## config.mk

```make
export PLATFORM = asap7
export DESIGN_NAME = con_runctl_flat
export DESIGN_NICKNAME = d
export VERILOG_FILES = /design/src/rtl/con_pkg.sv /design/src/rtl/con_runctl_if.sv /design/src/rtl/con_runctl_sync_chain.sv /design/src/rtl/con_runctl.sv /design/src/flat_wrapper.sv
export SDC_FILE = /design/constraint.sdc
export NUM_CORES = 1
export LEC_CHECK = 0
export ABC_AREA = 1
export BUFFER_PORTS_ARGS = -buffer_cell BUFx2_ASAP7_75t_R
export CAP_MARGIN = 10
export CORE_MARGIN = 1
export CORE_UTILIZATION = 47
export CORNER = BC
export DETAILED_ROUTE_END_ITERATION = 10
export PLACE_DENSITY = 0.91
export SLEW_MARGIN = 20
export SYNTH_ARGS = -nofsm -noshare
export SYNTH_HDL_FRONTEND = slang
export SYNTH_HIERARCHICAL = 1
export SYNTH_MINIMUM_KEEP_SIZE = 0
export SYNTH_SLANG_ARGS = --single-unit
```

## constraint.sdc

```tcl
# times in ps, capacitances in fF
create_clock -name clk -period 130 [get_ports clk]
set_input_delay 6.5 -clock clk [delete_from_list [all_inputs] [get_ports clk]]
set_output_delay 6.5 -clock clk [all_outputs]
set_load 0.5 [all_outputs]
```

## src/rtl/con_pkg.sv

```systemverilog
// con_pkg: shared diagnostic function codes, NICOND dispatch codes and diag_data field offsets.
// Ports: none (package).
package con_pkg;

   typedef enum logic [2:0] {
      DF_CLR_RUN     = 3'b000,
      DF_SET_RUN     = 3'b001,
      DF_CONTINUE    = 3'b010,
      DF_IR_STROBE   = 3'b100,
      DF_DRAM_STROBE = 3'b101,
      DF_HALTCNT     = 3'b111
   } diag_func_e;

   localparam logic [2:0] NC_PI     = 3'b000;
   localparam logic [2:0] NC_HALT   = 3'b001;
   localparam logic [2:0] NC_METER  = 3'b010;
   localparam logic [2:0] NC_INT    = 3'b011;
   localparam logic [2:0] NC_USTATE = 3'b100;
   localparam logic [2:0] NC_NOAC   = 3'b101;
   localparam logic [2:0] NC_NONE   = 3'b111;

   localparam int DD_RUN    = 15;
   localparam int DD_START  = 14;
   localparam int DD_GO     = 13;
   localparam int DD_INT    = 12;
   localparam int DD_TRAP   = 11;
   localparam int DD_NICOND = 8;
   localparam int DD_USTATE = 0;

endpackage

```

## src/rtl/con_runctl_if.sv

```systemverilog
// con_runctl_if: control/status bundle of the run controller.
// master: drives diag_ctl, diag_func, int_src, int_disable, go_hold, pi_cycle, ac_ref,
//         ustate_en, ustate_mag, diag_rd; observes all status outputs.
// slave:  the reverse (used by con_runctl).
interface con_runctl_if #(
   parameter int NSRC   = 4,
   parameter int NSTATE = 4
);
   logic                  diag_ctl;
   logic [2:0]            diag_func;
   logic [NSRC-1:0]       int_src;
   logic                  int_disable;
   logic                  go_hold;
   logic                  pi_cycle;
   logic                  ac_ref;
   logic                  ustate_en;
   logic [2*NSTATE-1:0]   ustate_mag;
   logic                  diag_rd;
   logic                  RUN;
   logic                  START;
   logic                  INSTR_GO;
   logic                  DIAG_IR_STROBE;
   logic                  DIAG_DRAM_STROBE;
   logic                  INT_REQ;
   logic [2:0]            NICOND;
   logic                  NICOND_TRAP_EN;
   logic [NSTATE-1:0]     UCODE_STATE;
   logic [15:0]           diag_data;

   modport master (
      output diag_ctl, diag_func, int_src, int_disable, go_hold, pi_cycle, ac_ref,
             ustate_en, ustate_mag, diag_rd,
      input  RUN, START, INSTR_GO, DIAG_IR_STROBE, DIAG_DRAM_STROBE, INT_REQ, NICOND,
             NICOND_TRAP_EN, UCODE_STATE, diag_data
   );

   modport slave (
      input  diag_ctl, diag_func, int_src, int_disable, go_hold, pi_cycle, ac_ref,
             ustate_en, ustate_mag, diag_rd,
      output RUN, START, INSTR_GO, DIAG_IR_STROBE, DIAG_DRAM_STROBE, INT_REQ, NICOND,
             NICOND_TRAP_EN, UCODE_STATE, diag_data
   );

endinterface

```

## src/rtl/con_runctl_sync_chain.sv

```systemverilog
// sync_chain: W parallel delay lines of STAGES registers each, with per-line flush.
// Ports: clk, RESET (async, active high), d_i (line inputs), clr_i (flush whole line,
//        input stage included), q_o (line outputs, STAGES cycles after d_i).
module sync_chain #(
   parameter int STAGES = 3,
   parameter int W      = 2
) (
   input  logic         clk,
   input  logic         RESET,
   input  logic [W-1:0] d_i,
   input  logic [W-1:0] clr_i,
   output logic [W-1:0] q_o
);
   logic [STAGES-1:0][W-1:0] s_q;

   always_ff @(posedge clk or posedge RESET)
      if (RESET) s_q <= '0;
      else begin
         s_q[0] <= d_i & ~clr_i;
         for (int i = 1; i < STAGES; i++) s_q[i] <= s_q[i-1] & ~clr_i;
      end

   assign q_o = s_q[STAGES-1];

endmodule

```

## src/rtl/con_runctl.sv

```systemverilog
// con_runctl: EBOX run/start/instruction-go control, interrupt summary and NICOND dispatch.
// Ports: clk, RESET (async, active high), bus (con_runctl_if.slave: diagnostic strobes,
//        interrupt sources, microcode state loads in; RUN/START/INSTR_GO, NICOND, status out).
// Option: CON_RUNCTL_HALTCNT_EN adds a saturating halted-cycle counter read via diag_func=111.
module con_runctl
   import con_pkg::*;
#(
   parameter int SYNC_STAGES = 3,
   parameter int NSRC        = 4,
   parameter int NSTATE      = 4
) (
   input  logic         clk,
   input  logic         RESET,
   con_runctl_if.slave  bus
);
   logic              clr_run, set_run, cont;
   logic              run_q, run_d, start_q, start_d, go_q, go_d, trap_q;
   logic              run_o, start_o, int_req;
   logic [1:0]        sync_q;
   logic [NSRC-1:0]   int_q;
   logic [2:0]        nicond_q, nicond_d;
   logic [NSTATE-1:0] ustate_q, ustate_d;
   logic [15:0]       status;

   assign clr_run = bus.diag_ctl && bus.diag_func == DF_CLR_RUN;
   assign set_run = bus.diag_ctl && bus.diag_func == DF_SET_RUN;
   assign cont    = bus.diag_ctl && bus.diag_func == DF_CONTINUE;
   assign bus.DIAG_IR_STROBE   = bus.diag_ctl && bus.diag_func == DF_IR_STROBE;
   assign bus.DIAG_DRAM_STROBE = bus.diag_ctl && bus.diag_func == DF_DRAM_STROBE;

   assign run_d   = clr_run ? 1'b0 : set_run ? 1'b1 : run_q;
   // The start request retires once START has been seen, so START is a single pulse.
   assign start_d = cont | (start_q & ~start_o);
   assign go_d    = cont | (go_q & bus.go_hold);
   assign int_req = |int_q & ~bus.int_disable;

   always_comb
      nicond_d = bus.pi_cycle         ? NC_PI     :
                 !run_o               ? NC_HALT   :
                 int_q[0]             ? NC_METER  :
                 int_req              ? NC_INT    :
                 ustate_q[NSTATE-1]   ? NC_USTATE :
                 !bus.ac_ref          ? NC_NOAC   : NC_NONE;

   // JK behaviour per flag: set forces 1, clr forces 0, both toggle.
   always_comb begin
      ustate_d = ustate_q;
      if (bus.ustate_en)
         for (int i = 0; i < NSTATE; i++)
            ustate_d[i] = (bus.ustate_mag[2*i+1] & ~ustate_q[i]) | (~bus.ustate_mag[2*i] & ustate_q[i]);
   end

   always_ff @(posedge clk or posedge RESET)
      if (RESET) begin
         run_q    <= 1'b0;
         start_q  <= 1'b0;
         go_q     <= 1'b0;
         int_q    <= '0;
         nicond_q <= NC_HALT;
         trap_q   <= 1'b0;
         ustate_q <= '0;
      end else begin
         run_q    <= run_d;
         start_q  <= start_d;
         go_q     <= go_d;
         int_q    <= bus.int_src;
         nicond_q <= nicond_d;
         trap_q   <= nicond_d[0];
         ustate_q <= ustate_d;
      end

   // Firing START flushes the start line so a held latch cannot stretch the pulse.
   sync_chain #(.STAGES(SYNC_STAGES), .W(2)) u_sync (
      .clk   (clk),
      .RESET (RESET),
      .d_i   ({start_q, run_q}),
      .clr_i ({start_o, 1'b0}),
      .q_o   (sync_q)
   );
   assign run_o   = sync_q[0];
   assign start_o = sync_q[1];

   always_comb begin
      status                       = '0;
      status[DD_RUN]               = run_o;
      status[DD_START]             = start_o;
      status[DD_GO]                = go_q;
      status[DD_INT]               = int_req;
      status[DD_TRAP]              = trap_q;
      status[DD_NICOND +: 3]       = nicond_q;
      status[DD_USTATE +: NSTATE]  = ustate_q;
   end

`ifdef CON_RUNCTL_HALTCNT_EN
   logic [15:0] hcnt_q;

   always_ff @(posedge clk or posedge RESET)
      if (RESET) hcnt_q <= '0;
      else if (set_run) hcnt_q <= '0;
      else if (!run_o && hcnt_q != 16'hFFFF) hcnt_q <= hcnt_q + 16'd1;

   assign bus.diag_data = !bus.diag_rd ? '0 : bus.diag_func == DF_HALTCNT ? hcnt_q : status;
`else
   assign bus.diag_data = bus.diag_rd ? status : '0;
`endif

   assign bus.RUN            = run_o;
   assign bus.START          = start_o;
   assign bus.INSTR_GO       = go_q;
   assign bus.INT_REQ        = int_req;
   assign bus.NICOND         = nicond_q;
   assign bus.NICOND_TRAP_EN = trap_q;
   assign bus.UCODE_STATE    = ustate_q;

endmodule

```

## src/flat_wrapper.sv

```systemverilog
// flat-port wrapper written by rule: the top's interface ports become plain ports
module con_runctl_flat import con_pkg::*;
#(
   parameter int SYNC_STAGES = 3,
   parameter int NSRC        = 4,
   parameter int NSTATE      = 4
)
  (clk, RESET, bus_diag_ctl, bus_diag_func, bus_int_src, bus_int_disable, bus_go_hold, bus_pi_cycle, bus_ac_ref, bus_ustate_en, bus_ustate_mag, bus_diag_rd, bus_RUN, bus_START, bus_INSTR_GO, bus_DIAG_IR_STROBE, bus_DIAG_DRAM_STROBE, bus_INT_REQ, bus_NICOND, bus_NICOND_TRAP_EN, bus_UCODE_STATE, bus_diag_data);
  con_runctl_if #(.NSRC(NSRC), .NSTATE(NSTATE)) bus_i ();
  input  logic clk;
  input  logic RESET;
  input wire logic [$bits(bus_i.diag_ctl)-1:0] bus_diag_ctl;
  input wire logic [$bits(bus_i.diag_func)-1:0] bus_diag_func;
  input wire logic [$bits(bus_i.int_src)-1:0] bus_int_src;
  input wire logic [$bits(bus_i.int_disable)-1:0] bus_int_disable;
  input wire logic [$bits(bus_i.go_hold)-1:0] bus_go_hold;
  input wire logic [$bits(bus_i.pi_cycle)-1:0] bus_pi_cycle;
  input wire logic [$bits(bus_i.ac_ref)-1:0] bus_ac_ref;
  input wire logic [$bits(bus_i.ustate_en)-1:0] bus_ustate_en;
  input wire logic [$bits(bus_i.ustate_mag)-1:0] bus_ustate_mag;
  input wire logic [$bits(bus_i.diag_rd)-1:0] bus_diag_rd;
  output wire logic [$bits(bus_i.RUN)-1:0] bus_RUN;
  output wire logic [$bits(bus_i.START)-1:0] bus_START;
  output wire logic [$bits(bus_i.INSTR_GO)-1:0] bus_INSTR_GO;
  output wire logic [$bits(bus_i.DIAG_IR_STROBE)-1:0] bus_DIAG_IR_STROBE;
  output wire logic [$bits(bus_i.DIAG_DRAM_STROBE)-1:0] bus_DIAG_DRAM_STROBE;
  output wire logic [$bits(bus_i.INT_REQ)-1:0] bus_INT_REQ;
  output wire logic [$bits(bus_i.NICOND)-1:0] bus_NICOND;
  output wire logic [$bits(bus_i.NICOND_TRAP_EN)-1:0] bus_NICOND_TRAP_EN;
  output wire logic [$bits(bus_i.UCODE_STATE)-1:0] bus_UCODE_STATE;
  output wire logic [$bits(bus_i.diag_data)-1:0] bus_diag_data;
  assign bus_i.diag_ctl = bus_diag_ctl;
  assign bus_i.diag_func = bus_diag_func;
  assign bus_i.int_src = bus_int_src;
  assign bus_i.int_disable = bus_int_disable;
  assign bus_i.go_hold = bus_go_hold;
  assign bus_i.pi_cycle = bus_pi_cycle;
  assign bus_i.ac_ref = bus_ac_ref;
  assign bus_i.ustate_en = bus_ustate_en;
  assign bus_i.ustate_mag = bus_ustate_mag;
  assign bus_i.diag_rd = bus_diag_rd;
  assign bus_RUN = bus_i.RUN;
  assign bus_START = bus_i.START;
  assign bus_INSTR_GO = bus_i.INSTR_GO;
  assign bus_DIAG_IR_STROBE = bus_i.DIAG_IR_STROBE;
  assign bus_DIAG_DRAM_STROBE = bus_i.DIAG_DRAM_STROBE;
  assign bus_INT_REQ = bus_i.INT_REQ;
  assign bus_NICOND = bus_i.NICOND;
  assign bus_NICOND_TRAP_EN = bus_i.NICOND_TRAP_EN;
  assign bus_UCODE_STATE = bus_i.UCODE_STATE;
  assign bus_diag_data = bus_i.diag_data;
  con_runctl #(.SYNC_STAGES(SYNC_STAGES), .NSRC(NSRC), .NSTATE(NSTATE)) u_core (.clk(clk), .RESET(RESET), .bus(bus_i));
endmodule
```

==> summary.md, run 1 <==
| Metric | Value |
|---|---|
| Drt pass-1 iters | `3` |
| Layout fillers | `134` |
| Clock root buffer | `BUFx2` |
| I/O pin count | `54` |
| CP max stage delay | `48 ps` |
| Pwr dens | `27600 nW/um^2` |
| Top post-synthesis cells by count | `INVx1, DFFASRHQNx1, NOR2x1` |
| Dpl hpwl | `234 um` |
| DRC violation count after routing | `0` |
| Syn-to-layout area delta | `68.4%` |
| Seq/Total Area, Yosys | `56.1%` |
| FP Rows | `20` |
| Footprint of the multi-input gates | `4.53 sq um` |
| Average size of a mapped cell | `0.138 sq um` |
| Final cell count without fillers | `264` |
| Clk buf depth | `2` |
| Fmax | `6910 MHz` |
| Clock sinks | `21` |
| CP endpoint kind | `output pin` |
| Failing checks | `negative setup slack` |
| Leak | `11.0 nW` |
| CTS Buf Count | `3` |
| Synth Cell Area | `14.2 sq um` |
| Yosys warns | `34` |
| Max cap viols | `0` |
| Reg2Reg Setup Slack | `6 ps` |
| Worst setup SP type | `flip-flop` |
| Synth top area share | `56.1%` |
| Routability cong. | `0.545` |
| DIE HEIGHT | `7.50 um` |
| Worst Path Buf+Inv | `1` |
| Total stage count of the critical path | `4` |
| Vias post-DR | `1240` |
| Largest cells by area after synthesis | `DFFASRHQNx1, NOR2x1, INVx1` |
| Critical path class | `flip-flop to output pin` |
| Final Cycle Share | `111%` |
| Worst-margin pin slew | `90.8 ps` |
| Most numerous cell in the Yosys netlist | `INVx1` |
| Buffers on Ports | `49` |
| Nets@finish | `249` |
| RSZ-0062 raised after global routing | `yes` |
| PnR worst setup slack | `-14.7 ps` |
| Synth Instances | `103` |
| Max_slew headroom | `71.6%` |
| Largest net degree at the start of global routing | `16` |
| Reg2reg end | `u_core/bus.UCODE_STATE[3]` |
| Diodes inserted | `0` |
| Yosys reg bits | `21` |
| DRT antenna net count | `0` |
| CP Data Arrival Time | `138 ps` |
| Fin crit period | `145 ps` |
| Placed instance count | `211` |
| Netlist cell types | `17` |
| Number of global-route vias before repair | `1309` |
| Hold Crit Class | `input port to asynchronous set/reset pin` |
| Final Hold Fails | `0` |
| Clock latency on the worst-skew pair | `34 ps` |
| First-pass GRT wire length | `565 um` |
| Hold WS | `1.49 ps` |
| Initial DRC Count | `22` |
| Overflow after GRT | `0` |
| # H-tree levels | `1` |
| Required time worst endpoint | `124 ps` |
| Outcome | `finished, violations left` |
| Vias per cell | `4.70` |
| Worst-path maximum fanout | `3` |
| Die Area | `56.2 sq um` |
| Worst r2r path cells | `4` |
| Slew Limit Fails | `0` |
| Register area | `7.96 sq um` |
| Setup violators final | `2` |
| Clk_skew | `2.69 ps` |
| GRT Util Overall | `7.66%` |
| Slowest-stage cell, CP | `DFFASRHQNx1` |
| Worst VDD drop | `12600 uV` |
| CP Cell Sequence | `AND2x4, AOI21x1, AND2x2, BUFx3` |
| Die Wd | `7.50 um` |
| RR Startpoint | `u_core/bus.UCODE_STATE[3]` |
| Clk slew on worst S/H paths | `26 ps` |
| Worst path top cell family by delay | `flip-flops` |
| Ys flop type | `DFFASRHQNx1` |
| Core ar. | `29.5 sq um` |
| Final WL | `330 um` |
| FFs w/ async S/R, synth | `100%` |
| Fraction of layout cells with a size suffix above 1 | `49.6%` |
| Initial core utilization | `48.2%` |
| Wire per inst | `1.25 um` |
| Largest area contributor in the netlist | `DFFASRHQNx1` |
| TritonCTS clock tree | `done` |
## layout make-up
cell class	count	area share, %
Clock buffer	4	1.89
Inverter	24	4.57
Multi-Input combinational cell	48	19.0
Sequential cell	21	33.3
Tap cell	40	4.88
Tie cell	28	5.12
Timing Repair Buffer	99	31.3
## where the power goes
part / switching (W) / internal, W
combinational: 0.000101 / 0.000136
clock: 0.0000734 / 0.0000834
sequential: 0.0000239 / 0.000242
## sequential cells by signal (all words and copies together), names as in the netlist
name                       cells
u_core/bus.INSTR_GO            1
u_core/bus.NICOND              3
u_core/bus.NICOND_TRAP_EN      1
u_core/bus.UCODE_STATE         4
u_core/int_q                   4
u_core/run_q                   1
u_core/start_q                 1
u_core/u_sync/q_o              2
u_core/u_sync/s_q              4
## what timing repair did
item | in CTS | in global routing
hold buffers | 43 | 0
hold endpoints to repair | 34 | 0
pin swaps | 2 | 2
gates resized for setup | 3 | 2
setup buffers | 5 | 1
setup endpoints to repair | 6 | 5
## per-layer routing
layer / GRT usage [%] / vias up / wire length, um
M1: - / 512 / -
M2: 13.5 / 612 / 103
M3: 17.4 / 95 / 174
M4: 3.77 / 21 / 39
M5: 2.44 / 0 / 13
M6: 0 / 0 / 0
M7: 0 / - / 0
## through the flow
stage | instance area (sq um) | util (%) | setup WS (ps) | TNS, ps | power [W]
3_5_place_dp | 19.6 | 66.6 | 13.9 | 0 | 0.000428
5_1_grt | 23.9 | 81.2 | -20.8 | -30.6 | 0.000684
2_1_floorplan | 15.3 | - | 9.33 | 0 | 0.000374
4_1_cts | 23.8 | 80.8 | -14.4 | -17.0 | 0.000649
3_3_place_gp | 19.6 | 66.6 | 15.3 | 0 | 0.000424
6_report | 23.9 | 81.2 | -14.7 | -16.8 | 0.000659
## worst max path at each step
stage	from	end
finish	u_core/int_q[0]	bus_diag_data[12]
global route	u_core/int_q[0]	bus_diag_data[12]
CTS	u_core/int_q[0]	bus_diag_data[12]
detailed placement	u_core/int_q[0]	u_core/bus.NICOND[0]
global placement	u_core/int_q[0]	u_core/bus.NICOND_TRAP_EN
floorplan	u_core/int_q[0]	u_core/bus.NICOND[0]
## worst register-to-register path: stages (launching register included)
cell and delay (ps):
DFFASRHQNx1 51, BUFx3 20, AND3x1 19, AO21x1 12, BUFx2 13
## cell families (layout without fill, tap and decap cells)
family                 after synthesis  count (layout)  share of synthesized area (%)
and+or+nand+nor                     37              37                           23.9
buffers and inverters               31             127                           11.1
DFF                                 21              21                           56.1
AOI/OAI and AO/OA                   11              11                           8.01
other                                3              28                          0.924
## cells in the final DEF, fill, tap and decap left out
cell type	count
AO21x1	5
AO32x1	2
AND4x1	2
AND2x4	1
DFFASRHQNx1	21
TIELOx1	7
AND3x1	4
NAND2x1	7
NOR2x1	18
BUFx12	1
BUFx6f	2
AOI21x1	3
INVx1	21
BUFx3	8
OAI21x1	1
INVx2	3
NOR3x1	1
BUFx2	92
AND2x2	4
TIEHIx1	21
Power figures use the tool's default switching activity.
==> run 2: changes to the inputs <==
--- a/config.mk
+++ b/config.mk
@@ -13,6 +13,7 @@
 export CORNER = BC
 export DETAILED_ROUTE_END_ITERATION = 10
 export PLACE_DENSITY = 0.91
+export SETUP_SLACK_MARGIN = 40.0
 export SLEW_MARGIN = 20
 export SYNTH_ARGS = -nofsm -noshare
 export SYNTH_HDL_FRONTEND = slang
==> summary.md, run 2 (synthesized netlist as in run 1, its figures left out) <==
| Metric | Value |
|---|---|
| Most common cell after layout, fill and taps aside | `BUFx2` |
| Clock latency on the worst-skew pair | `35 ps (about the same)` |
| Fmax | `6810 MHz (-1.5%)` |
| Initial DRC Count | `27 (+23%)` |
| Clk_skew | `3.36 ps (+0.676 ps)` |
| CP Data Arrival Time | `140 ps (+2 ps)` |
| Dpl hpwl | `234 um (-0.13%)` |
| Vias per cell | `4.87 (+3.7%)` |
| Overflow after GRT | `0 (unchanged)` |
| Diodes inserted | `0 (unchanged)` |
| Clk slew on worst S/H paths | `27 ps (about the same)` |
| Leak | `12.8 nW (+16%)` |
| Syn-to-layout area delta | `80.8%` |
| Worst setup SP type | `flip-flop` |
| Vias post-DR | `1344 (+8.4%)` |
| Worst-path maximum fanout | `3 (unchanged)` |
| Slew Limit Fails | `0 (unchanged)` |
| TritonCTS clock tree | `done` |
| # H-tree levels | `1 (unchanged)` |
| First-pass GRT wire length | `579 um (+2.5%)` |
| DIE HEIGHT | `7.50 um (unchanged)` |
| Pwr dens | `29000 nW/um^2 (+5.1%)` |
| Number of global-route vias before repair | `1352 (+3.3%)` |
| Wire per inst | `1.40 um (+12%)` |
| Die Wd | `7.50 um (unchanged)` |
| Hold Crit Class | `input port to asynchronous set/reset pin` |
| DRT antenna net count | `0 (unchanged)` |
| Outcome | `finished, violations left` |
| Buffers on Ports | `49 (unchanged)` |
| Top Layer Used | `M5` |
| Worst VDD drop | `25300 uV (+100%)` |
| Final Cycle Share | `113% (+1.7 points)` |
| Failing checks | `negative setup slack` |
| Setup violators final | `6 (+4)` |
| Initial core utilization | `48.2% (unchanged)` |
| Die Area | `56.2 sq um (unchanged)` |
| M3 wire len | `203 um (+17%)` |
| Clk buf depth | `2 (unchanged)` |
| Clock sinks | `21 (unchanged)` |
| Final total power | `0.000744 W (+13%)` |
| Max cap viols | `0 (unchanged)` |
| Final Hold Fails | `0 (unchanged)` |
| Largest net degree at the start of global routing | `16 (unchanged)` |
| Max_slew headroom | `71.2% (-0.39 points)` |
| RSZ-0062 raised after global routing | `yes` |
| M4 wire length | `39 um (unchanged)` |
| Worst-margin pin slew | `92.1 ps (+1.26 ps)` |
| M2 wire length | `123 um (+19%)` |
| Nets@finish | `261 (+4.8%)` |
| FP Rows | `20 (unchanged)` |
| Drt pass-1 iters | `2 (-1)` |
| Finished Cell Area | `25.7 sq um (+7.4%)` |
| Fin crit period | `147 ps (+2.22 ps)` |
| PnR worst setup slack | `-16.9 ps (-2.22 ps)` |
| Core ar. | `29.5 sq um (unchanged)` |
| Dpl cell area | `19.6 sq um (unchanged)` |
| Clock root buffer | `BUFx2` |
| I/O pin count | `54 (unchanged)` |
| Final WL | `387 um (+17%)` |
| Required time worst endpoint | `124 ps (about the same)` |
| CTS Buf Count | `3 (unchanged)` |
| GRT Util Overall | `7.89% (+0.23 points)` |
| Fraction of layout cells with a size suffix above 1 | `53.8% (+4.3 points)` |
| Routability cong. | `0.532 (-2.4%)` |
| CP endpoint kind | `output pin` |
| Layout fillers | `112 (-16%)` |
| Critical path class | `flip-flop to output pin` |
| Commonest cells after routing, fill and taps aside | `BUFx2, BUFx3, DFFASRHQNx1, TIEHIx1, INVx1` |
| DRC violation count after routing | `0 (unchanged)` |
==> run 2: cell types whose count changed in the layout (fill, tap and decap cells not counted), sizes merged <==
cell / previous run / this run
BUF: 103 / 115
==> run 2: timing repair <==
action | CTS | global route
pin swaps | 18 | 4
endpoints found under the hold margin | 34 | 1
hold buffers | 42 | 1
setup buffers | 7 | 11
setup endpoints to repair | 34 | 34
gates resized for setup | 28 | 10
==> run 2: path summary, 6_finish.rpt <==
kind / to / slack [ps] / from / depth (start not counted)
setup / recovery: bus_diag_data[12] / -17 / u_core/int_q[0] / 4
hold / removal: u_core/bus.NICOND_TRAP_EN / 0.7 / RESET / 3
setup reg to reg: u_core/bus.NICOND_TRAP_EN / -8 / u_core/int_q[0] / 6
hold reg to reg: u_core/u_sync/q_o[0] / 34 / u_core/u_sync/s_q[2] / 1
max in group asynchronous: u_core/bus.NICOND[0] / 88 / RESET / 3
min in group clk: u_core/bus.UCODE_STATE[0] / 2 / bus_ustate_en / 3
==> run 2: worst max-delay path, stage by stage (launching register included) <==
cell and delay [ps]:
DFFASRHQNx1 48, AND2x4 18, AOI21x1 12, AND2x2 16, BUFx3 11
==> run 2: metal layers <==
metal	vias up	global-route usage, %
M7	-	0
M6	0	0
M5	0	4.74
M4	30	2.47
M3	108	16.6
M2	670	14.9
M1	536	-
==> run 2: metrics by stage <==
step | util [%] | setup TNS (ps) | instances | setup slack (ps) | hold WS, ps
2_1_floorplan | - | 0 | 128 | 11.0 | -3.47
3_3_place_gp | 66.6 | 0 | 211 | 16.1 | 7.69
3_5_place_dp | 66.6 | 0 | 211 | 14.6 | 7.64
4_1_cts | 82.1 | -17.4 | 264 | -14.5 | 0.912
5_1_grt | 87.2 | -72.5 | 276 | -22.1 | 1.20
6_report | 87.2 | -45.2 | 276 | -16.9 | 0.721
==> run 2: cell type report <==
| cell class | count | area [sq um] | share of cell area [%] |
|---|---|---|---|
| Sequential cell | 21 | 7.96 | 31.0 |
| Tap cell | 40 | 1.17 | 4.54 |
| Inverter | 24 | 1.11 | 4.32 |
| Clock buffer | 4 | 0.452 | 1.76 |
| Multi-Input combinational cell | 48 | 4.71 | 18.3 |
| Tie cell | 28 | 1.22 | 4.77 |
| Timing Repair Buffer | 111 | 9.05 | 35.3 |
==> run 2: power by group <==
group	internal, W	switching [W]	leakage (nW)
sequential	0.000242	0.0000265	2.34
clock	0.0000834	0.0000754	0.359
combinational	0.000194	0.000123	10.1
total	0.000519	0.000225	12.8
==> run 3: changes to the inputs <==
--- a/config.mk
+++ b/config.mk
@@ -6,13 +6,13 @@
 export NUM_CORES = 1
 export LEC_CHECK = 0
 export ABC_AREA = 1
-export BUFFER_PORTS_ARGS = -buffer_cell BUFx2_ASAP7_75t_R
 export CAP_MARGIN = 10
 export CORE_MARGIN = 1
-export CORE_UTILIZATION = 47
+export CORE_UTILIZATION = 57
 export CORNER = BC
 export DETAILED_ROUTE_END_ITERATION = 10
-export PLACE_DENSITY = 0.91
+export DONT_BUFFER_PORTS = 1
+export PLACE_DENSITY = 0.85
 export SETUP_SLACK_MARGIN = 40.0
 export SLEW_MARGIN = 20
 export SYNTH_ARGS = -nofsm -noshare
==> summary.md, run 3 (synthesized netlist as in run 1, its figures left out) <==
| Metric | Value |
|---|---|
| Clock root buffer | `BUFx2` |
| Worst VDD drop | `10300 uV (-59%)` |
| Die Area | `48.9 sq um (-13%)` |
| DRT antenna net count | `0 (unchanged)` |
| CP max stage delay | `48 ps (about the same)` |
| Overflow after GRT | `0 (unchanged)` |
| P_sw | `0.000184 W (-18%)` |
| CTS Buf Count | `3 (unchanged)` |
| Hold WS | `-19.7 ps (-20.5 ps)` |
| Pwr dens | `26000 nW/um^2 (-10%)` |
| Clock sinks | `21 (unchanged)` |
| Commonest cells after routing, fill and taps aside | `BUFx2, DFFASRHQNx1, TIEHIx1, INVx1, NOR2x1` |
| Finished Cell Area | `20.8 sq um (-19%)` |
| Clock latency on the worst-skew pair | `35 ps (about the same)` |
| Core ar. | `23.9 sq um (-19%)` |
| Slowest-stage cell, CP | `DFFASRHQNx1` |
| Wire per inst | `1.64 um (+17%)` |
| Final Cycle Share | `111% (-1.9 points)` |
| Gate power share | `29.5% (-13 points)` |
| Worst setup SP type | `flip-flop` |
| Slew Limit Fails | `0 (unchanged)` |
| CP Data Arrival Time | `138 ps (-2 ps)` |
| Worst path top cell family by delay | `flip-flops` |
| Clk pwr share | `21.2% (about the same)` |
| Leak | `8.62 nW (-33%)` |
| DRC violation count after routing | `0 (unchanged)` |
| Seq pwr share | `49.3% (+13 points)` |
| Dpl hpwl | `221 um (-5.6%)` |
| Max cap viols | `0 (unchanged)` |
| Clk_skew | `2.30 ps (-1.06 ps)` |
| Syn-to-layout area delta | `46.5%` |
| Setup violators final | `1 (-5)` |
| Clk buf depth | `2 (unchanged)` |
| CP Cell Sequence | `AND2x4, AOI21x1, AND2x2` |
| DP Worst Slack | `12.8 ps (-1.77 ps)` |
| Die Wd | `6.99 um (-6.7%)` |
| Final Hold Fails | `4 (+4)` |
| Final core utilization | `87.1% (about the same)` |
| Initial core utilization | `59.5% (+11 points)` |
| Drt pass-1 iters | `4 (+2)` |
| Buffers on Ports | `0 (-100%)` |
| Number of global-route vias before repair | `1272 (-5.9%)` |
| Dpl cell area | `15.9 sq um (-19%)` |
| FP Rows | `18 (-10%)` |
| Worst-path maximum fanout | `5 (+2)` |
| I/O pin count | `54 (unchanged)` |
| GRT Util Overall | `9.67% (+1.8 points)` |
| Hold Crit Class | `input port to flip-flop` |
| Worst Path Buf+Inv | `0 (-1)` |
| Setup TNS | `-14.4 ps (+30.8 ps)` |
| Routability cong. | `0.546 (+2.6%)` |
| Cell-internal power | `0.000356 W (-31%)` |
| PnR worst setup slack | `-14.4 ps (+2.49 ps)` |
| TritonCTS clock tree | `done` |
| Nets@finish | `213 (-18%)` |
| Fin crit period | `144 ps (-2.49 ps)` |
| DIE HEIGHT | `6.99 um (-6.7%)` |
| Vias post-DR | `1205 (-10%)` |
| First-pass GRT wire length | `576 um (-0.52%)` |
| Vias per cell | `5.38 (+10%)` |
| Worst-margin pin slew | `89.6 ps (-2.46 ps)` |
| Largest net degree at the start of global routing | `16 (unchanged)` |
| Max_slew headroom | `72.0% (+0.77 points)` |
| Final WL | `368 um (-4.9%)` |
| Fmax | `6930 MHz (+1.7%)` |
| CP endpoint kind | `output pin` |
| Initial DRC Count | `19 (-30%)` |
| Outcome | `finished, violations left` |
| Sw frac | `34.1% (+3.9 points)` |
| Most common cell after layout, fill and taps aside | `BUFx2` |
| # H-tree levels | `1 (unchanged)` |
| RSZ-0062 raised after global routing | `yes` |
| Clk slew on worst S/H paths | `26 ps (-2 ps)` |
| Required time worst endpoint | `124 ps (about the same)` |
| Diodes inserted | `0 (unchanged)` |
| Failing checks | `negative hold slack, negative setup slack` |
| Critical path class | `flip-flop to output pin` |
| Fraction of layout cells with a size suffix above 1 | `40.4% (-13 points)` |
==> run 3: cell types whose count changed in the layout (fill, tap and decap cells not counted), sizes merged <==
cell  delta
BUF     -48
==> run 3: worst paths after layout <==
| check | cells after the start | slack [ps] | endpoint | from |
|---|---|---|---|---|
| max | 3 | -14 | bus_diag_data[12] | u_core/int_q[0] |
| min in group asynchronous | 3 | 0.7 | u_core/run_q | RESET |
| max in group asynchronous | 3 | 88 | u_core/bus.NICOND[0] | RESET |
| max reg2reg | 4 | 9 | u_core/bus.NICOND_TRAP_EN | u_core/int_q[0] |
| min | 2 | -20 | u_core/bus.NICOND[2] | bus_int_disable |
| min reg2reg | 1 | 35 | u_core/u_sync/q_o[0] | u_core/u_sync/s_q[2] |
==> run 3: layout make-up <==
| cell class | instances | area (sq um) |
|---|---|---|
| Inverter | 24 | 1.11 |
| Fill cell | 88 | 3.08 |
| Timing Repair Buffer | 63 | 4.64 |
| Multi-Input combinational cell | 48 | 4.53 |
| Tie cell | 28 | 1.22 |
| Sequential cell | 21 | 7.96 |
| Tap cell | 36 | 1.05 |
| Clock buffer | 4 | 0.292 |
==> run 3: worst reg2reg max path, stage by stage, from the launching register on <==
cell and delay, ps:
DFFASRHQNx1 48, AND2x4 18, AOI21x1 19, OAI21x1 12
AOI21x1 11
==> run 3: routing by layer <==
layer	part of all wire [%]	GRT usage, %	wire (um)	up-vias
M1	-	-	-	440
M2	25	15.2	93	589
M3	54	22.0	197	116
M4	11	3.37	41	42
M5	6.8	4.74	25	8
M6	0	0	0	10
M7	2.7	2.58	10	-
==> run 3: per-stage QoR <==
step	instances	hold WS [ps]	power, W
5_1_grt	224	-20.0	0.000557
3_5_place_dp	158	-3.43	0.000378
6_report	224	-19.7	0.000541
4_1_cts	222	-19.3	0.000532
3_3_place_gp	158	-3.42	0.000374
2_1_floorplan	128	-3.47	0.000376
==> run 3: what timing repair did <==
item,4_1_cts,5_1_grt
setup buffers,1,1
setup endpoints to repair,34,34
hold buffers,59,1
pin swaps,16,3
hold endpoints to repair,36,5
gates resized for setup,2,1
==> run 3: power groups by stage <==
stage | combinational [W] | clock (W) | sequential, W
2_1_floorplan | 0.000106 | 0 | 0.000270
3_3_place_gp | 0.000103 | 0 | 0.000271
3_5_place_dp | 0.000106 | 0 | 0.000272
4_1_cts | 0.000153 | 0.000113 | 0.000266
5_1_grt | 0.000167 | 0.000123 | 0.000268
6_report | 0.000159 | 0.000115 | 0.000266
